Note: the PDK is modified. The flow below ran on ASAP7 with modified .lib files, in which the cells' delays, pin capacitances and power were randomly rescaled. The results are therefore not those of the original ASAP7. The other PDK files (.lef, .gds, wire RC) are unchanged.

$ cat config.mk
export PLATFORM = asap7
export DESIGN_NAME = dut_fsm_checker_mc
export DESIGN_NICKNAME = d
export VERILOG_FILES = /design/src/rtl/dut_fsm_checker_mc_pkg.sv /design/src/rtl/dut_fsm_chk_ch.sv /design/src/rtl/dut_fsm_checker_mc.sv
export SDC_FILE = /design/constraint.sdc
export NUM_CORES = 1
export LEC_CHECK = 0
export BUFFER_PORTS_ARGS = -buffer_cell BUFx4_ASAP7_75t_R
export CORE_UTILIZATION = 58
export CORNER = TC
export DETAILED_ROUTE_END_ITERATION = 6
export PLACE_DENSITY = 0.84
export SYNTH_ARGS = -nofsm -noshare
export SYNTH_HDL_FRONTEND = slang
export SYNTH_SLANG_ARGS = --single-unit
export TC_NLDM_LIB_FILES = /design/modified/asap7sc7p5t_AO_RVT_TT_nldm_211120.lib /design/modified/asap7sc7p5t_INVBUF_RVT_TT_nldm_220122.lib /design/modified/asap7sc7p5t_OA_RVT_TT_nldm_211120.lib /design/modified/asap7sc7p5t_SIMPLE_RVT_TT_nldm_211120.lib /design/modified/asap7sc7p5t_SEQ_RVT_TT_nldm_220123.lib
$ cat constraint.sdc
# times in ps, capacitances in fF
create_clock -name clk_i -period 540 [get_ports clk_i]
set_clock_uncertainty 15 [all_clocks]
set_input_delay 108 -clock clk_i [delete_from_list [all_inputs] [get_ports clk_i]]
set_output_delay 108 -clock clk_i [all_outputs]
set_load 10 [all_outputs]
$ cat src/rtl/dut_fsm_checker_mc_pkg.sv
// Shared definitions for the multi-channel DUT FSM output checker.
// Provides the illegal-code constant, a clog2 helper and the channel-slice offset helper.
package dut_fsm_checker_mc_pkg;

  // Ceiling log2 for sizing counters; returns 0 for v <= 1.
  function automatic int unsigned clog2_f(input int unsigned v);
    int unsigned r;
    r = 0;
    while ((32'd1 << r) < v) r++;
    return r;
  endfunction

  // All-ones code of width w: the illegal FSM encoding.
  function automatic int unsigned illegal_code(input int unsigned w);
    return (w >= 32) ? 32'hFFFF_FFFF : ((32'd1 << w) - 32'd1);
  endfunction

  // LSB position of channel c on a flat bus of w-bit channels.
  function automatic int unsigned ch_lsb(input int unsigned c, input int unsigned w);
    return c * w;
  endfunction

endpackage

$ cat src/rtl/dut_fsm_chk_ch.sv
// Single-channel checker: code markers, illegal-code compare, sticky flag and
// saturating error-event counter.
// Ports:
//   clk_i, rst_n_i     clock, async active-low reset
//   en_i, clr_i        checking enable, synchronous clear (clr_i wins)
//   win_end_i          last enabled cycle of the observation window
//   data_i             this channel's DUT output bus
//   err_data_o         pulse: an expected code was missing in the closed window
//   err_state_o        pulse: illegal code seen
//   err_sticky_o       sticky OR of all error events
//   err_cnt_o          saturating error-event count
module dut_fsm_chk_ch
  import dut_fsm_checker_mc_pkg::*;
#(
  parameter int unsigned IO_SIZE_G = 4,
  parameter int unsigned N_CODES   = 3,
  parameter int unsigned CNT_W     = 16
) (
  input  logic                 clk_i,
  input  logic                 rst_n_i,
  input  logic                 en_i,
  input  logic                 clr_i,
  input  logic                 win_end_i,
  input  logic [IO_SIZE_G-1:0] data_i,
  output logic                 err_data_o,
  output logic                 err_state_o,
  output logic                 err_sticky_o,
  output logic [CNT_W-1:0]     err_cnt_o
);

  localparam logic [IO_SIZE_G-1:0] Illegal = IO_SIZE_G'(illegal_code(IO_SIZE_G));

  logic [N_CODES-1:0] marker_q, marker_d;
  logic               err_data_q, err_data_d;
  logic               err_state_q, err_state_d;
  logic               sticky_q, sticky_d;
  logic [CNT_W-1:0]   cnt_q, cnt_d;
  logic               active;
  logic               evt;

  always_comb begin
    active   = en_i & ~clr_i;
    marker_d = marker_q;
    if (clr_i) begin
      marker_d = '0;
    end else if (active) begin
      if (win_end_i) begin
        // The window-close sample is deliberately not recorded.
        marker_d = '0;
      end else begin
        for (int k = 0; k < int'(N_CODES); k++) begin
          if (data_i == IO_SIZE_G'(k + 1)) marker_d[k] = 1'b1;
        end
      end
    end

    err_data_d  = active & win_end_i & ~(&marker_q);
    err_state_d = active & (data_i == Illegal);
    // Simultaneous data and state errors form a single event.
    evt         = err_data_d | err_state_d;

    sticky_d = clr_i ? 1'b0 : (sticky_q | evt);

    cnt_d = cnt_q;
    if (clr_i) begin
      cnt_d = '0;
    end else if (evt && (cnt_q != {CNT_W{1'b1}})) begin
      cnt_d = cnt_q + CNT_W'(1);
    end
  end

  always_ff @(posedge clk_i or negedge rst_n_i) begin
    if (!rst_n_i) begin
      marker_q    <= '0;
      err_data_q  <= 1'b0;
      err_state_q <= 1'b0;
      sticky_q    <= 1'b0;
      cnt_q       <= '0;
    end else begin
      marker_q    <= marker_d;
      err_data_q  <= err_data_d;
      err_state_q <= err_state_d;
      sticky_q    <= sticky_d;
      cnt_q       <= cnt_d;
    end
  end

  assign err_data_o   = err_data_q;
  assign err_state_o  = err_state_q;
  assign err_sticky_o = sticky_q;
  assign err_cnt_o    = cnt_q;

endmodule

$ cat src/rtl/dut_fsm_checker_mc.sv
// Multi-channel checker for DUT state-machine outputs (SEU/TMR setups).
// Holds the shared window counter and the inter-channel vote comparator;
// per-channel checks live in dut_fsm_chk_ch.
// Ports:
//   clk_i, rst_n_i     clock, async active-low reset
//   en_i, clr_i        checking enable, synchronous clear (clr_i wins)
//   data_i             N_CH packed channel buses, channel c at [c*IO_SIZE_G +: IO_SIZE_G]
//   err_data_o         per-channel missing-code pulse after each window
//   err_state_o        per-channel illegal-code pulse
//   err_vote_o         channels disagreed in the previous enabled cycle
//   err_sticky_o       per-channel sticky error flags
//   err_cnt_o          per-channel saturating error counters, CNT_W each
module dut_fsm_checker_mc
  import dut_fsm_checker_mc_pkg::*;
#(
  parameter int unsigned N_CH      = 3,
  parameter int unsigned IO_SIZE_G = 4,
  parameter int unsigned N_CODES   = 3,
  parameter int unsigned WIN_W     = 4,
  parameter int unsigned CNT_W     = 16
) (
  input  logic                      clk_i,
  input  logic                      rst_n_i,
  input  logic                      en_i,
  input  logic                      clr_i,
  input  logic [N_CH*IO_SIZE_G-1:0] data_i,
  output logic [N_CH-1:0]           err_data_o,
  output logic [N_CH-1:0]           err_state_o,
  output logic                      err_vote_o,
  output logic [N_CH-1:0]           err_sticky_o,
  output logic [N_CH*CNT_W-1:0]     err_cnt_o
);

  logic [WIN_W-1:0] win_cnt_q, win_cnt_d;
  logic             win_end;
  logic             vote_q, vote_d;

  always_comb begin
    win_end   = (win_cnt_q == {WIN_W{1'b1}});
    win_cnt_d = win_cnt_q;
    if (clr_i) begin
      win_cnt_d = '0;
    end else if (en_i) begin
      // Natural wrap to 0 right after win_end.
      win_cnt_d = win_cnt_q + WIN_W'(1);
    end

    vote_d = 1'b0;
    if (en_i && !clr_i) begin
      for (int c = 1; c < int'(N_CH); c++) begin
        if (data_i[c*IO_SIZE_G +: IO_SIZE_G] != data_i[0 +: IO_SIZE_G]) vote_d = 1'b1;
      end
    end
  end

  always_ff @(posedge clk_i or negedge rst_n_i) begin
    if (!rst_n_i) begin
      win_cnt_q <= '0;
      vote_q    <= 1'b0;
    end else begin
      win_cnt_q <= win_cnt_d;
      vote_q    <= vote_d;
    end
  end

  assign err_vote_o = vote_q;

  for (genvar c = 0; c < int'(N_CH); c++) begin : g_ch
    dut_fsm_chk_ch #(
      .IO_SIZE_G (IO_SIZE_G),
      .N_CODES   (N_CODES),
      .CNT_W     (CNT_W)
    ) u_ch (
      .clk_i        (clk_i),
      .rst_n_i      (rst_n_i),
      .en_i         (en_i),
      .clr_i        (clr_i),
      .win_end_i    (win_end),
      .data_i       (data_i[ch_lsb(c, IO_SIZE_G) +: IO_SIZE_G]),
      .err_data_o   (err_data_o[c]),
      .err_state_o  (err_state_o[c]),
      .err_sticky_o (err_sticky_o[c]),
      .err_cnt_o    (err_cnt_o[c*CNT_W +: CNT_W])
    );
  end

endmodule

$ cat asap7_excerpts/config.mk
# Excerpt of asap7/config.mk
# The design's config.mk overrides what is set with ?=.
export DONT_USE_CELLS          = *x1p*_ASAP7* *xp*_ASAP7*
export DONT_USE_CELLS          += SDF* ICG*
export IO_PLACER_H             ?= M4
export IO_PLACER_V             ?= M5
export PLACE_DENSITY ?= 0.60
export MIN_ROUTING_LAYER       ?= M2
export MIN_CLK_ROUTING_LAYER   ?= M4
export MAX_ROUTING_LAYER       ?= M7
$ cat asap7_excerpts/tech.lef
# Excerpt of asap7/lef/asap7_tech_1x_201209.lef
LAYER M2
  TYPE ROUTING ;
  DIRECTION HORIZONTAL ;
  WIDTH 0.018 ;
  PITCH 0.045 0.036 ;
END M2
LAYER M3
  TYPE ROUTING ;
  DIRECTION VERTICAL ;
  PITCH 0.036 ;
  WIDTH 0.018 ;
END M3
LAYER M4
  TYPE ROUTING ;
  DIRECTION HORIZONTAL ;
  PITCH 0.048 ;
  WIDTH 0.024 ;
END M4
LAYER M5
  TYPE ROUTING ;
  DIRECTION VERTICAL ;
  PITCH 0.048 ;
  WIDTH 0.024 ;
END M5
LAYER M6
  TYPE ROUTING ;
  DIRECTION HORIZONTAL ;
  PITCH 0.064 ;
  WIDTH 0.032 ;
END M6
LAYER M7
  TYPE ROUTING ;
  DIRECTION VERTICAL ;
  PITCH 0.064 ;
  WIDTH 0.032 ;
  TYPE ROUTING ;
  DIRECTION VERTICAL ;
END M7
# Excerpt of asap7/lef/asap7sc7p5t_28_R_1x_220121a.lef
SITE asap7sc7p5t
  CLASS CORE ;
  SIZE 0.054 BY 0.270 ;
END asap7sc7p5t
$ cat asap7_excerpts/setRC.tcl
# Excerpt of asap7/setRC.tcl
# Resistance in kohm and capacitance in fF, per um of wire. Final timing uses extracted values instead.
set_layer_rc -layer M2 -resistance 4.62311E-02 -capacitance 1.84542E-01
set_layer_rc -layer M3 -resistance 3.63251E-02 -capacitance 1.53955E-01
set_layer_rc -layer M4 -resistance 2.03083E-02 -capacitance 1.89434E-01
set_layer_rc -layer M5 -resistance 1.93005E-02 -capacitance 1.71593E-01
set_layer_rc -layer M6 -resistance 1.18619E-02 -capacitance 1.76146E-01
set_layer_rc -layer M7 -resistance 1.25311E-02 -capacitance 1.47030E-01
set_wire_rc -signal -resistance 3.23151E-02 -capacitance 1.73323E-01
set_wire_rc -clock -resistance 5.13971E-02 -capacitance 1.44549E-01
$ cat asap7_excerpts/modified/cells.lib
/* modified .lib (not the original values) */
/* An excerpt, not the whole library; the values are the modified ones that the flow read. Cells:
   for some kinds of gate, the type with the most total area after synthesis (run 1). It also covers
   part of the worst setup path after layout (run 1). Delay tables are given for some arcs of that
   path, cut to the rows and columns near its slews and loads. Of an arc's conditions, only those
   that set its delay on the path are kept. Further tables are examples, with their first few index
   points only. All files have the units and conditions of the first. Everything else is left out.
   */
/* /design/modified/asap7sc7p5t_AO_RVT_TT_nldm_211120.lib (modified) */
library (asap7sc7p5t_AO_RVT_TT_nldm_211120) {
  delay_model : table_lookup;
  capacitive_load_unit (1,ff);
  leakage_power_unit : "1pW";
  time_unit : "1ps";
  voltage_unit : "1V";
  input_threshold_pct_fall : 50;
  input_threshold_pct_rise : 50;
  nom_voltage : 0.7;
  output_threshold_pct_fall : 50;
  output_threshold_pct_rise : 50;
  slew_lower_threshold_pct_fall : 10;
  slew_lower_threshold_pct_rise : 10;
  slew_upper_threshold_pct_fall : 90;
  slew_upper_threshold_pct_rise : 90;
  lu_table_template (delay_template_7x7_x1) {
    variable_1 : input_net_transition;
    variable_2 : total_output_net_capacitance;
  }
  cell (AO21x1_ASAP7_75t_R) {
    area : 0.08748;
    leakage_power () {
      value : 98.2797;
    }
    pin (Y) {
      direction : output;
      function : "(A1 * A2) + (B)";
    }
    pin (A1) {
      direction : input;
      capacitance : 0.583826;
    }
    pin (A2) {
      direction : input;
      capacitance : 0.598521;
    }
    pin (B) {
      direction : input;
      capacitance : 0.599274;
    }
  }
  cell (AO32x1_ASAP7_75t_R) {
    area : 0.11664;
    pin (Y) {
      direction : output;
      function : "(A1 * A2 * A3) + (B1 * B2)";
      timing () {
        related_pin : "B1";
        timing_sense : positive_unate;
        timing_type : combinational;
        when : "(A1 * A2 * !A3 * B2)";
        cell_fall (delay_template_7x7_x1) {
          index_1 ("20, 40, 80");
          index_2 ("11.52, 23.04");
          values ( \
            "79.2248, 121.218", \
            "86.4348, 128.42", \
            "98.4547, 140.435" \
          );
        }
      }
    }
    pin (A1) {
      direction : input;
      capacitance : 0.527519;
    }
    pin (A2) {
      direction : input;
      capacitance : 0.437716;
    }
    pin (A3) {
      direction : input;
      capacitance : 0.488593;
    }
    pin (B1) {
      direction : input;
      capacitance : 0.465204;
    }
    pin (B2) {
      direction : input;
      capacitance : 0.42119;
    }
  }
}
/* /design/modified/asap7sc7p5t_INVBUF_RVT_TT_nldm_220122.lib (modified) */
library (asap7sc7p5t_INVBUF_RVT_TT_nldm_211120) {
  lu_table_template (delay_template_7x7_x1) {
    variable_1 : input_net_transition;
    variable_2 : total_output_net_capacitance;
  }
  power_lut_template (power_template_7x7_x1) {
    variable_1 : input_transition_time;
    variable_2 : total_output_net_capacitance;
  }
  cell (BUFx2_ASAP7_75t_R) {
    area : 0.0729;
    leakage_power () {
      value : 128.24;
    }
    pin (Y) {
      direction : output;
      function : "A";
      timing () {
        related_pin : "A";
        timing_sense : positive_unate;
        timing_type : combinational;
        cell_rise (delay_template_7x7_x1) {
          index_1 ("5, 10, 20");
          index_2 ("1.44, 2.88");
          values ( \
            "31.0218, 37.0954", \
            "34.2781, 40.2242", \
            "40.1959, 46.1822" \
          );
        }
      }
    }
    pin (A) {
      direction : input;
      capacitance : 0.486194;
    }
  }
  cell (INVx1_ASAP7_75t_R) {
    area : 0.04374;
    leakage_power () {
      value : 48.0893;
    }
    pin (Y) {
      direction : output;
      function : "!A";
      timing () {
        related_pin : "A";
        timing_sense : negative_unate;
        timing_type : combinational;
        cell_rise (delay_template_7x7_x1) {
          index_1 ("5, 10");
          index_2 ("0.72, 1.44, 2.88");
          values ( \
            "7.32158, 10.4317, 16.51", \
            "9.22132, 12.3129, 18.3517" \
          );
        }
      }
      internal_power () {
        related_pin : "A";
        rise_power (power_template_7x7_x1) {
          index_1 ("5, 10");
          index_2 ("0.72, 1.44");
          values ( \
            "0.108203, 0.111034", \
            "0.103451, 0.106122" \
          );
        }
      }
    }
    pin (A) {
      direction : input;
      capacitance : 0.576533;
    }
  }
}
/* /design/modified/asap7sc7p5t_OA_RVT_TT_nldm_211120.lib (modified) */
library (asap7sc7p5t_OA_RVT_TT_nldm_211120) {
  lu_table_template (delay_template_7x7_x1) {
    variable_1 : input_net_transition;
    variable_2 : total_output_net_capacitance;
  }
  power_lut_template (power_template_7x7_x1) {
    variable_1 : input_transition_time;
    variable_2 : total_output_net_capacitance;
  }
  cell (OA211x2_ASAP7_75t_R) {
    area : 0.11664;
    pin (Y) {
      direction : output;
      function : "(A1 * B * C) + (A2 * B * C)";
      timing () {
        related_pin : "A2";
        timing_sense : positive_unate;
        timing_type : combinational;
        cell_fall (delay_template_7x7_x1) {
          index_1 ("80, 160, 320");
          index_2 ("1.44, 2.88");
          values ( \
            "77.8094, 83.8031", \
            "100.02, 106.504", \
            "131.976, 138.938" \
          );
        }
      }
    }
    pin (A1) {
      direction : input;
      capacitance : 0.546663;
    }
    pin (A2) {
      direction : input;
      capacitance : 0.578937;
    }
    pin (B) {
      direction : input;
      capacitance : 0.441069;
    }
    pin (C) {
      direction : input;
      capacitance : 0.452988;
    }
  }
  cell (OA21x2_ASAP7_75t_R) {
    area : 0.10206;
    leakage_power () {
      value : 192.048;
    }
    pin (Y) {
      direction : output;
      function : "(A1 * B) + (A2 * B)";
      internal_power () {
        related_pin : "B";
        when : "(!A1 * A2)";
        rise_power (power_template_7x7_x1) {
          index_1 ("5, 10");
          index_2 ("1.44, 2.88");
          values ( \
            "0.169916, 0.178127", \
            "0.166293, 0.174257" \
          );
        }
      }
    }
    pin (A1) {
      direction : input;
      capacitance : 0.621246;
    }
    pin (A2) {
      direction : input;
      capacitance : 0.655078;
    }
    pin (B) {
      direction : input;
      capacitance : 0.641372;
    }
  }
}
/* /design/modified/asap7sc7p5t_SIMPLE_RVT_TT_nldm_211120.lib (modified) */
library (asap7sc7p5t_SIMPLE_RVT_TT_nldm_211120) {
  lu_table_template (delay_template_7x7_x1) {
    variable_1 : input_net_transition;
    variable_2 : total_output_net_capacitance;
  }
  cell (AND3x1_ASAP7_75t_R) {
    area : 0.08748;
    leakage_power () {
      value : 111.844;
    }
    pin (Y) {
      direction : output;
      function : "(A * B * C)";
      timing () {
        related_pin : "A";
        timing_sense : positive_unate;
        timing_type : combinational;
        cell_rise (delay_template_7x7_x1) {
          index_1 ("5, 10, 20");
          index_2 ("0.72, 1.44, 2.88");
          values ( \
            "31.1025, 36.4736, 45.659", \
            "32.9426, 38.3808, 47.4607", \
            "37.0124, 42.2943, 51.4636" \
          );
        }
      }
    }
    pin (A) {
      direction : input;
      capacitance : 0.57796;
    }
    pin (B) {
      direction : input;
      capacitance : 0.541955;
    }
    pin (C) {
      direction : input;
      capacitance : 0.541244;
    }
  }
  cell (NAND3x1_ASAP7_75t_R) {
    area : 0.16038;
    leakage_power () {
      value : 126.345;
    }
    pin (Y) {
      direction : output;
      function : "(!A) + (!B) + (!C)";
      timing () {
        related_pin : "A";
        timing_sense : negative_unate;
        timing_type : combinational;
        cell_rise (delay_template_7x7_x1) {
          index_1 ("5, 10");
          index_2 ("0.72, 1.44");
          values ( \
            "10.1084, 13.4285", \
            "11.8126, 15.1517" \
          );
        }
      }
    }
    pin (A) {
      direction : input;
      capacitance : 1.28064;
    }
    pin (B) {
      direction : input;
      capacitance : 1.24773;
    }
    pin (C) {
      direction : input;
      capacitance : 1.19592;
    }
  }
  cell (NOR2x1_ASAP7_75t_R) {
    area : 0.08748;
    leakage_power () {
      value : 59.0852;
    }
    pin (Y) {
      direction : output;
      function : "(!A * !B)";
    }
    pin (A) {
      direction : input;
      capacitance : 1.09148;
    }
    pin (B) {
      direction : input;
      capacitance : 1.10873;
    }
  }
  cell (NOR2x2_ASAP7_75t_R) {
    area : 0.1458;
    pin (Y) {
      direction : output;
      function : "(!A * !B)";
      timing () {
        related_pin : "B";
        timing_sense : negative_unate;
        timing_type : combinational;
        cell_rise (delay_template_7x7_x1) {
          index_1 ("20, 40");
          index_2 ("1.44, 2.88");
          values ( \
            "14.7896, 19.0519", \
            "18.829, 24.3899" \
          );
        }
      }
    }
    pin (A) {
      direction : input;
      capacitance : 2.10456;
    }
    pin (B) {
      direction : input;
      capacitance : 2.2354;
    }
  }
  cell (OR3x1_ASAP7_75t_R) {
    area : 0.08748;
    leakage_power () {
      value : 122.495;
    }
    pin (Y) {
      direction : output;
      function : "(A) + (B) + (C)";
    }
    pin (A) {
      direction : input;
      capacitance : 0.473207;
    }
    pin (B) {
      direction : input;
      capacitance : 0.44245;
    }
    pin (C) {
      direction : input;
      capacitance : 0.442678;
    }
  }
  cell (OR5x1_ASAP7_75t_R) {
    area : 0.11664;
    pin (Y) {
      direction : output;
      function : "(A) + (B) + (C) + (D) + (E)";
      timing () {
        related_pin : "C";
        timing_sense : positive_unate;
        timing_type : combinational;
        cell_fall (delay_template_7x7_x1) {
          index_1 ("10, 20");
          index_2 ("1.44, 2.88");
          values ( \
            "55.9526, 64.3133", \
            "58.3036, 66.6732" \
          );
        }
      }
    }
    pin (A) {
      direction : input;
      capacitance : 0.413329;
    }
    pin (B) {
      direction : input;
      capacitance : 0.375734;
    }
    pin (C) {
      direction : input;
      capacitance : 0.374405;
    }
    pin (D) {
      direction : input;
      capacitance : 0.374909;
    }
    pin (E) {
      direction : input;
      capacitance : 0.404755;
    }
  }
  cell (TIEHIx1_ASAP7_75t_R) {
    area : 0.04374;
    leakage_power () {
      value : 0.727771;
    }
    pin (H) {
      direction : output;
      function : "1";
    }
  }
  cell (XNOR2x2_ASAP7_75t_R) {
    area : 0.16038;
    leakage_power () {
      value : 298.037;
    }
    pin (Y) {
      direction : output;
      function : "(A * B) + (!A * !B)";
      timing () {
        related_pin : "A";
        timing_sense : positive_unate;
        timing_type : combinational;
        when : "B";
        cell_rise (delay_template_7x7_x1) {
          index_1 ("5, 10");
          index_2 ("1.44, 2.88, 5.76");
          values ( \
            "35.0802, 41.0005, 51.1676", \
            "36.9299, 42.8494, 53.0184" \
          );
        }
      }
    }
    pin (A) {
      direction : input;
      capacitance : 0.933749;
    }
    pin (B) {
      direction : input;
      capacitance : 0.902734;
    }
  }
}
/* /design/modified/asap7sc7p5t_SEQ_RVT_TT_nldm_220123.lib (modified) */
library (asap7sc7p5t_SEQ_RVT_TT_nldm_220123) {
  lu_table_template (delay_template_7x7) {
    variable_1 : input_net_transition;
    variable_2 : total_output_net_capacitance;
  }
  power_lut_template (passive_power_template_7x1) {
    variable_1 : input_transition_time;
  }
  cell (DFFASRHQNx1_ASAP7_75t_R) {
    area : 0.37908;
    leakage_power () {
      value : 279.898;
    }
    pin (QN) {
      direction : output;
      function : "IQN";
      timing () {
        related_pin : "CLK";
        timing_sense : non_unate;
        timing_type : rising_edge;
        cell_fall (delay_template_7x7) {
          index_1 ("20, 40, 80");
          index_2 ("2.88, 5.76");
          values ( \
            "93.275, 110.602", \
            "100.586, 117.918", \
            "111.191, 128.528" \
          );
        }
      }
    }
    pin (CLK) {
      direction : input;
      capacitance : 0.444383;
      internal_power () {
        when : "(!D * !RESETN * !SETN * !QN)";
        rise_power (passive_power_template_7x1) {
          index_1 ("5, 10");
          values ( \
            "0.213611, 0.211286" \
          );
        }
      }
    }
    pin (D) {
      direction : input;
      capacitance : 0.539212;
    }
    pin (RESETN) {
      direction : input;
      capacitance : 0.710198;
    }
    pin (SETN) {
      direction : input;
      capacitance : 1.03627;
    }
    ff (IQN,IQNN) {
      clear : "!SETN";
      clocked_on : "CLK";
      next_state : "!D";
      preset : "!RESETN";
    }
  }
}
The following results are with the modified .lib, not the original.
# == Cells and area after synthesis (run 1), for the excerpt's cell types ==
# synth_cell_usage
cell,count,total_area_um2
DFFASRHQNx1,71,26.915
INVx1,79,3.455
OA21x2,26,2.654
OR3x1,27,2.362
NOR2x1,25,2.187
AND3x1,23,2.012
OR5x1,13,1.516
AO21x1,17,1.487
BUFx2,19,1.385
OA211x2,7,0.816
NAND3x1,3,0.481
XNOR2x2,3,0.481
AO32x1,3,0.350
NOR2x2,2,0.292
TIEHIx1,1,0.044
other types (21),122,13.661
total,441,60.099

# == Cell delays on the worst setup path of the routed design (run 1) ==
# Extracted parasitics: loads include the wires, and delays are computed at the effective capacitance, not at the whole load.
# layout_path_start
kind,register to register
launch_clk_at_ps,121.9
# layout_arcs
cell,arc,edges,input_wire_delay_ps,input_transition_ps,fanout,load_fF,cell_delay_ps,out_arrival_ps
DFFASRHQNx1,CLK->QN,rise->fall,0.0,59.6,4,4.04,112.5,234.5
OR2x2,A->Y,fall->fall,0.4,61.3,2,1.02,39.7,274.6
OR5x1,C->Y,fall->fall,0.1,12.5,3,1.85,58.9,333.5
AO32x1,B1->Y,fall->fall,0.2,29.6,24,21.17,115.8,449.4
OA211x2,A2->Y,fall->fall,3.7,177.2,1,2.34,107.5,560.7
NOR2x2,B->Y,fall->rise,0.2,32.4,1,0.59,14.3,575.1
# layout_capture
arrival_time_ps,575.2
t_required_ps,626.9
setup_slack_ps,51.7

The following results are with the modified .lib, not the original.
==> results.cfg, run 1 <==
[synth]
ys.flop_type = DFFASRHQNx1
avgSynthCellArea_um2 = 0.1363
syn_area_um2 = 60.10
synth_common_cells = INVx1 (79), DFFASRHQNx1 (71), OR3x1 (27)
synthTopCellsByArea = DFFASRHQNx1 (45%), INVx1 (5.7%), OA21x2 (4.4%)
yosys.cell_count.top_type = INVx1
ys_seq_area_share_pct = 44.78
synth.largest_area_cell = DFFASRHQNx1
async_reset_ff_share_pct = 100.0
ys_types = 36
yosys_warnings = 1
synthCells = 441
ys_seq_elements = 71
synth.top_cell.area_share_pct = 44.78

[global_route]
grt_first_pass_wirelength_um = 1908
grt_overflow = 0
grt_usage_pct = 9.712
first_global_vias = 4137
grt_max_degree = 39

[timing]
slew_viol_final = 0
hold_viol = 0
setup-tns-final_ps = 0
slew_headroom_pct = 30.21
fmax_mhz = 2048
fin_crit_sh_pct = 90.42
tightest_slew_ps = 223.3
holdWs_ps = 12.89
fin_crit_ps = 488.3
setup_violations = 0
rsz0062_at_grt = no
timing.final.ws_setup_ps = 51.73

[layout]
fin_area_um2 = 72.16
layout-drive-gt1-share_pct = 29.24
area_growth_syn_to_layout_pct = 20.06
antennaDiodeCount = 0
fill_cells = 550
fin_nets = 589

[clock_network]
cts_sinks = 71
cts.root.buffer_cell = BUFx2
cts_tree = done
clk_latency_ps = 125
cts_setup_buffers = 0
clockBufferDepth = 2
htree_levels = 3
path_clk_slew_ps = 63
numCtsBuffers = 9

[floorplanning]
pin_count = 74
initial_utilization_pct = 59.26
die_w_um = 12.18
core-area_um2 = 101.4
fp.dieH_um = 12.18
row_count = 37
die_area_um2 = 148.3

[hold_path]
hp-start = data_i[1]
whs_path_depth = 3
hold_path_class = input pin to flop
hold_end = g_ch[0].u_ch.marker_q[0]$_DFFE_PN0P_

[route]
first_iter_violations = 150
postRouteAntennaNets = 0
wl_per_cell_um = 1.742
drtPass1Iterations = 5
wirelength_um = 1136
viasPerCell = 6.784
drc_errors = 0
vias = 4423

[flow_run]
drv_cap = 0

[power_and_ir_drop]
max-vdd-ir-drop_v = 0.001096
power_density_mw_per_mm2 = 2674
p_leak_uw = 0.05735

[place]
postPlaceCellArea_um2 = 70.74
dp_slack_ps = 5.870
hpwl_um = 855.1
io_buffers = 73
place_congestion = 0.5655

[critical_path]
r2r_slack_ps = 52
r2r-end = g_ch[0].u_ch.err_cnt_o[4]$_DFFE_PN0P_
path_max_fanout = 24
critPathKind = flop to flop
crit_path_end_kind = flop
startpoint_type = flop
r2r_cells = 5
reg2reg_from = win_cnt_q[1]$_DFFE_PN0P_
worstPathRequired_ps = 627
cp.arrival_ps = 575

[status]
status = completed
==> how the worst max path moves through the flow <==
| stage | startpoint | end | slack (ps) | cells after the start |
|---|---|---|---|---|
| floorplan | clr_i | g_ch[0].u_ch.err_cnt_o[4]$_DFFE_PN0P_ | 71 | 8 |
| global placement | clr_i | g_ch[0].u_ch.err_cnt_o[6]$_DFFE_PN0P_ | 11 | 6 |
| detailed placement | clr_i | g_ch[0].u_ch.err_cnt_o[6]$_DFFE_PN0P_ | 6 | 6 |
| CTS | win_cnt_q[3]$_DFFE_PN0P_ | g_ch[0].u_ch.err_cnt_o[6]$_DFFE_PN0P_ | 53 | 5 |
| global route | g_ch[0].u_ch.err_cnt_o[0]$_DFFE_PN0P_ | err_cnt_o[0] | 35 | 3 |
| finish | win_cnt_q[1]$_DFFE_PN0P_ | g_ch[0].u_ch.err_cnt_o[4]$_DFFE_PN0P_ | 52 | 5 |
==> what timing repair did <==
action,in CTS,in global routing
endpoints found under the hold margin,25,0
hold buffers,1,0
gates resized for setup,0,0
endpoints found under the setup margin,0,0
==> routing by layer <==
layer / global-route usage, % / wire (um) / up-vias
M7: 0 / 0 / -
M6: 0 / 0 / 0
M5: 3.068 / 39 / 0
M4: 2.700 / 122 / 54
M3: 19.95 / 573 / 293
M2: 21.96 / 401 / 2381
M1: - / - / 1695
==> worst max-delay path, stage by stage (launching register included) <==
cell         delay, ps
DFFASRHQNx1        113
OR2x2               40
OR5x1               59
AO32x1             116
OA211x2            107
NOR2x2              14
==> where the power goes <==
part | internal [uW] | switching [uW]
logic | 12.2 | 24.0
clock network | 29.0 | 52.8
registers | 71.4 | 3.41
==> placed cells by master (no fill, tap or decap), drive strengths merged <==
| master | synthesis | layout |
|---|---|---|
| XOR2 | 1 | 1 |
| NOR2 | 27 | 27 |
| AOI21 | 12 | 12 |
| OA211 | 7 | 7 |
| AO31 | 1 | 1 |
| AND4 | 3 | 3 |
| XNOR2 | 3 | 3 |
| OR4 | 22 | 22 |
| OR3 | 27 | 27 |
| AO22 | 2 | 2 |
| AO221 | 5 | 5 |
| INV | 80 | 82 |
| OR5 | 13 | 13 |
| TIEHI | 1 | 71 |
| AND5 | 4 | 4 |
| AOI22 | 1 | 1 |
| OAI22 | 1 | 1 |
| AND3 | 23 | 23 |
| NOR3 | 3 | 3 |
| DFFASRHQN | 71 | 71 |
| AND2 | 17 | 17 |
| OAI21 | 21 | 21 |
| NAND3 | 3 | 3 |
| NAND2 | 4 | 4 |
| AO32 | 3 | 3 |
| OA33 | 1 | 1 |
| OA21 | 26 | 26 |
| BUF | 30 | 95 |
| AO21 | 17 | 17 |
| OA22 | 1 | 1 |
| OR2 | 11 | 11 |
==> registers in the layout (all words and copies together) (netlist names) <==
register,flops
g_ch.u_ch.err_data_o,3
g_ch.u_ch.err_cnt_o,48
win_cnt_q,4
err_vote_o,1
g_ch.u_ch.marker_q,9
g_ch.u_ch.err_sticky_o,3
g_ch.u_ch.err_state_o,3
==> per-stage QoR <==
stage                     power [uW]  instances  utilization [%]
after global placement         113.2        635            69.75
after CTS                      193.2        652            71.15
after detailed placement       113.6        635            69.75
after floorplan                103.0        511                -
after global routing           201.4        652            71.15
final                          192.9        652            71.15
==> layout make-up <==
type / count / area, um2 / area share, %
tie: 71 / 3.106 / 4.304
inverter: 80 / 3.514 / 4.870
clock inverter: 2 / 0.1458 / 0.2021
clock buffer: 14 / 1.196 / 1.657
timing repair buffer: 81 / 8.194 / 11.36
multi-input combinational: 259 / 26.93 / 37.32
tap: 74 / 2.158 / 2.991
sequential: 71 / 26.91 / 37.30
==> cell families (layout without fill, tap and decap cells) <==
group / after synthesis / after routing / synth area share, %
xor+xnor: 4 / 4 / 1.067
compound gates: 98 / 98 / 18.24
flops: 71 / 71 / 44.78
simple gates: 157 / 157 / 25.50
other cells: 1 / 71 / 0.07278
buf+inv: 110 / 177 / 10.33
No activity file was read; power rests on OpenSTA's default activity.
==> run 2: changes to the inputs <==
--- a/config.mk
+++ b/config.mk
@@ -5,11 +5,12 @@
 export SDC_FILE = /design/constraint.sdc
 export NUM_CORES = 1
 export LEC_CHECK = 0
+export ABC_AREA = 0
 export BUFFER_PORTS_ARGS = -buffer_cell BUFx4_ASAP7_75t_R
-export CORE_UTILIZATION = 58
+export CORE_UTILIZATION = 50
 export CORNER = TC
 export DETAILED_ROUTE_END_ITERATION = 6
-export PLACE_DENSITY = 0.84
+export PLACE_DENSITY = 0.74
 export SYNTH_ARGS = -nofsm -noshare
 export SYNTH_HDL_FRONTEND = slang
 export SYNTH_SLANG_ARGS = --single-unit
The following results are with the modified .lib, not the original.
==> run 2 against run 1 <==
Net effect: register-to-register slack improved by 22 ps; hold slack gained 2.3 ps; via count grew 3.5%; critical path depth shrank 3; flip-flop and latch count unchanged; global-route usage fell by 0.88 points; largest power group unchanged; critical path type is now flop to output pin; critical endpoint is now err_cnt_o[24]; first-iteration DRC count is 6.0% higher; die area grew 13%; cell count is 1.2% higher; combinational power hardly changed; sequential power about the same; clock power grew 6.5%.
==> results.cfg, run 2 (synthesized netlist as in run 1, its figures left out) <==
[layout]
fill_cells = 651
largest_reg_flops = 48
fin_cells = 660
fin_nets = 591
layout_common_cells = BUFx4 (82), INVx1 (79), DFFASRHQNx1 (71), TIEHIx1 (71), OR3x1 (27)
antennaDiodeCount = 0
final_common_cell = BUFx4
area_growth_syn_to_layout_pct = 20.96
layout-drive-gt1-share_pct = 29.48
final_core_util_pct = 61.71

[hold_path]
hold_path_class = input pin to async pin

[critical_path]
crit_path_end_kind = output pin
worst-path-buf-inv = 2
cpPeakStageDelay_ps = 108
cp.arrival_ps = 347
slowest_stage = DFFASRHQNx1
critPathTopFamily = buffers and inverters
critPathKind = flop to output pin
path_max_fanout = 6
startpoint_type = flop
crit_chain = INVx1 > BUFx4
worstPathRequired_ps = 417

[route]
drtPass1Iterations = 4
first_iter_violations = 159
wirelength_um = 1170
viasPerCell = 6.938
wl_per_cell_um = 1.773
postRouteAntennaNets = 0
drc_errors = 0
vias = 4579

[clock_network]
htree_levels = 3
clk_latency_ps = 121
cts.root.buffer_cell = BUFx4
numCtsBuffers = 9
cts_sinks = 71
path_clk_slew_ps = 41
ctsHoldBuffers = 0
cts_tree = done
clockBufferDepth = 2
cts_setup_buffers = 0
cts_resized = 0

[place]
hpwl_um = 884.2
dp.cells = 644
place_congestion = 0.5356
io_buffers = 73

[floorplanning]
fp.dieH_um = 12.96
die_area_um2 = 168.0
pin_count = 74
core-area_um2 = 117.8
initial_utilization_pct = 51.02
row_count = 40
die_w_um = 12.96

[timing]
slew_viol_final = 0
fmax_mhz = 2126
slew_headroom_pct = 35.63
hold_viol = 0
tightest_slew_ps = 206.0
fin_crit_sh_pct = 87.11
fin_crit_ps = 470.4
setup_violations = 0
rsz0062_at_grt = no
setup-tns-final_ps = 0

[power_and_ir_drop]
power.total_uw = 198.0
max-vdd-ir-drop_v = 0.001499
power_density_mw_per_mm2 = 2724
p_leak_uw = 0.05837

[global_route]
grt_first_pass_wirelength_um = 1960
grt_overflow = 0
first_global_vias = 4230
grt_max_degree = 52
grt_usage_pct = 8.830

[flow_run]
drv_cap = 0

[status]
status = completed
-- run 2: stage by stage --
stage	setup slack, ps	cell area, um2	hold WS (ps)
2_1_floorplan	70.53	63.16	56.24
3_3_place_gp	49.44	71.24	60.63
3_5_place_dp	42.67	71.24	59.76
4_1_cts	66.98	72.70	15.33
5_1_grt	53.60	72.70	12.77
6_report	69.63	72.70	15.21
-- run 2: path summary, 6_finish.rpt --
kind | cells after the start | endpoint | slack [ps] | start
max in group asynchronous | 2 | g_ch[2].u_ch.err_cnt_o[13]$_DFFE_PN0P_ | 332 | rst_n_i
max reg2reg | 5 | g_ch[1].u_ch.err_cnt_o[13]$_DFFE_PN0P_ | 74 | g_ch[1].u_ch.err_cnt_o[8]$_DFFE_PN0P_
min reg2reg | 1 | g_ch[1].u_ch.marker_q[0]$_DFFE_PN0P_ | 58 | g_ch[1].u_ch.marker_q[0]$_DFFE_PN0P_
min | 1 | g_ch[2].u_ch.err_cnt_o[0]$_DFFE_PN0P_ | 15 | rst_n_i
min in group clk_i | 3 | g_ch[0].u_ch.marker_q[0]$_DFFE_PN0P_ | 22 | data_i[1]
max | 2 | err_cnt_o[24] | 70 | g_ch[1].u_ch.err_cnt_o[8]$_DFFE_PN0P_
-- run 2: area by class of cell --
class / instances / area [um2] / share of cell area, %
Timing Repair Buffer: 83 / 8.442 / 11.61
Tie cell: 71 / 3.106 / 4.272
Sequential cell: 71 / 26.91 / 37.02
Multi-Input combinational cell: 259 / 26.93 / 37.04
Clock buffer: 10 / 1.035 / 1.424
Tap cell: 80 / 2.333 / 3.209
Inverter: 80 / 3.514 / 4.834
Clock inverter: 6 / 0.4228 / 0.5816
-- run 2: per-layer routing --
| layer | global-route usage [%] | wire [um] | up-vias |
|---|---|---|---|
| M7 | 0 | 0 | - |
| M6 | 0 | 0 | 0 |
| M5 | 2.768 | 36 | 0 |
| M4 | 2.776 | 116 | 50 |
| M3 | 17.38 | 579 | 262 |
| M2 | 20.63 | 438 | 2568 |
| M1 | - | - | 1699 |
-- run 2: power by group --
| group | internal (uW) | total, uW | leakage [uW] | switching (uW) |
|---|---|---|---|---|
| clock network | 32.0 | 87.1 | 0.00155 | 55.2 |
| registers | 71.4 | 74.9 | 0.00979 | 3.45 |
| logic | 12.1 | 36.1 | 0.0470 | 23.9 |
==> run 3: changes to the inputs <==
--- a/config.mk
+++ b/config.mk
@@ -6,7 +6,7 @@
 export NUM_CORES = 1
 export LEC_CHECK = 0
 export ABC_AREA = 0
-export BUFFER_PORTS_ARGS = -buffer_cell BUFx4_ASAP7_75t_R
+export BUFFER_PORTS_ARGS = -buffer_cell BUFx2_ASAP7_75t_R
 export CORE_UTILIZATION = 50
 export CORNER = TC
 export DETAILED_ROUTE_END_ITERATION = 6
The following results are with the modified .lib, not the original.
==> run 3 against run 2 <==
Net effect: total power increased by 1.3%; largest cell class unchanged; largest power group unchanged; utilization fell by 1.6 points; cell count up 0.15%; hold slack got worse by 2.7 ps; highest routed layer unchanged; critical path type unchanged; via count decreased by 0.66%.
==> results.cfg, run 3 (synthesized netlist as in run 1, its figures left out) <==
[timing]
setup-tns-final_ps = 0
slew_viol_final = 0
slew_headroom_pct = 33.45
setup_violations = 0
rsz0062_at_grt = no
tightest_slew_ps = 213.0
hold_viol = 0
fin_crit_ps = 475.8
fin_crit_sh_pct = 88.12
fmax_mhz = 2102

[layout]
area_growth_syn_to_layout_pct = 17.78
layout-drive-gt1-share_pct = 29.60
final_common_cell = INVx1
layout_common_cells = INVx1 (79), BUFx2 (73), DFFASRHQNx1 (71), TIEHIx1 (71), OR3x1 (27)
final_core_util_pct = 60.09
fin_nets = 592
largest_reg_flops = 48
antennaDiodeCount = 0

[floorplanning]
core-area_um2 = 117.8
die_area_um2 = 168.0
initial_utilization_pct = 51.02
pin_count = 74
row_count = 40
fp.dieH_um = 12.96
die_w_um = 12.96

[critical_path]
cp.arrival_ps = 353
worstPathRequired_ps = 417
crit_path_end_kind = output pin
reg2reg_from = g_ch[1].u_ch.err_cnt_o[8]$_DFFE_PN0P_
path_max_fanout = 6
startpoint_type = flop
r2r_slack_ps = 70
critPathKind = flop to output pin
r2r-end = g_ch[1].u_ch.err_cnt_o[13]$_DFFE_PN0P_
r2r_cells = 5

[route]
first_iter_violations = 141
postRouteAntennaNets = 0
vias = 4549
wl_per_cell_um = 1.781
drc_errors = 0
viasPerCell = 6.882
wirelength_um = 1177
drtPass1Iterations = 4

[place]
hpwl_um = 888.2
place_congestion = 0.5337
io_buffers = 73

[power_and_ir_drop]
power_density_mw_per_mm2 = 2833
seqPwrFrac_pct = 37.3
max-vdd-ir-drop_v = 0.001610
switchingPower_uw = 83.49
power_frac_clock_pct = 45.2
p_leak_uw = 0.05252
p_sw_share_pct = 41.64
p_comb_share_pct = 17.5
p_int_uw = 117.0

[clock_network]
htree_levels = 3
cts_sinks = 71
cts_tree = done
cts.root.buffer_cell = BUFx4
path_clk_slew_ps = 44
clockBufferDepth = 2
clk_latency_ps = 122
numCtsBuffers = 9

[flow_run]
drv_cap = 0

[global_route]
grt_first_pass_wirelength_um = 1978
grt_usage_pct = 8.987
grt_overflow = 0
first_global_vias = 4242
grt_max_degree = 39

[hold_path]
hold_path_class = input pin to flop
whs_path_depth = 3
hp-start = data_i[8]
hold_end = g_ch[2].u_ch.marker_q[1]$_DFFE_PN0P_

[status]
status = completed
==> run 3: metal layers <==
layer	global-route usage, %	wire [um]	up-vias
M1	-	-	1701
M2	21.22	451	2511
M3	17.51	566	290
M4	2.991	123	47
M5	2.620	36	0
M6	0	0	0
M7	0	0	-
==> run 3: power groups by stage <==
stage	registers, uW	clock network, uW	logic, uW
finish	74.8	90.7	35.1
global route	75.0	96.8	37.1
CTS	74.8	91.3	35.0
detailed placement	77.6	0	34.9
global placement	77.5	0	34.5
floorplan	76.7	0	26.3
==> run 3: worst max path at each step <==
stage / from / end / slack [ps] / depth (start not counted)
3_3_place_gp: clr_i / g_ch[2].u_ch.err_cnt_o[10]$_DFFE_PN0P_ / 36 / 6
3_5_place_dp: clr_i / g_ch[2].u_ch.err_cnt_o[10]$_DFFE_PN0P_ / 30 / 6
5_1_grt: g_ch[0].u_ch.err_cnt_o[0]$_DFFE_PN0P_ / err_cnt_o[0] / 47 / 3
6_report: g_ch[0].u_ch.err_cnt_o[0]$_DFFE_PN0P_ / err_cnt_o[0] / 64 / 3
4_1_cts: g_ch[0].u_ch.err_cnt_o[0]$_DFFE_PN0P_ / err_cnt_o[0] / 62 / 3
2_1_floorplan: clr_i / g_ch[0].u_ch.err_cnt_o[4]$_DFFE_PN0P_ / 71 / 8
==> run 3: layout make-up <==
type | count | area (um2)
fill | 675 | 47.02
multi-input combinational | 259 | 26.93
tap | 80 | 2.333
tie | 71 | 3.106
inverter | 80 | 3.514
timing repair buffer | 84 | 6.459
clock buffer | 11 | 1.152
sequential | 71 | 26.91
clock inverter | 5 | 0.3791
==> run 3: repair_timing <==
| item | 4_1_cts | 5_1_grt |
|---|---|---|
| resized for setup | 0 | 0 |
| hold buffers | 0 | 1 |
| endpoints found under the hold margin | 0 | 5 |
| setup buffers | 0 | 0 |
==> run 3: per-stage QoR <==
step	area, um2	cells	setup slack (ps)	power, uW	hold WS, ps
after global routing	70.79	661	47.38	208.9	7.733
after floorplan	63.16	511	70.53	103.0	56.24
after detailed placement	69.18	644	29.61	112.6	59.35
final	70.79	661	64.15	200.5	12.49
after global placement	69.18	644	35.70	112.0	59.00
after CTS	70.71	660	62.09	201.1	4.260
==> run 3: critical path, stage by stage, from the launching register on <==
cell and delay, ps:
DFFASRHQNx1 86, BUFx3 56, INVx1 17, BUFx2 72
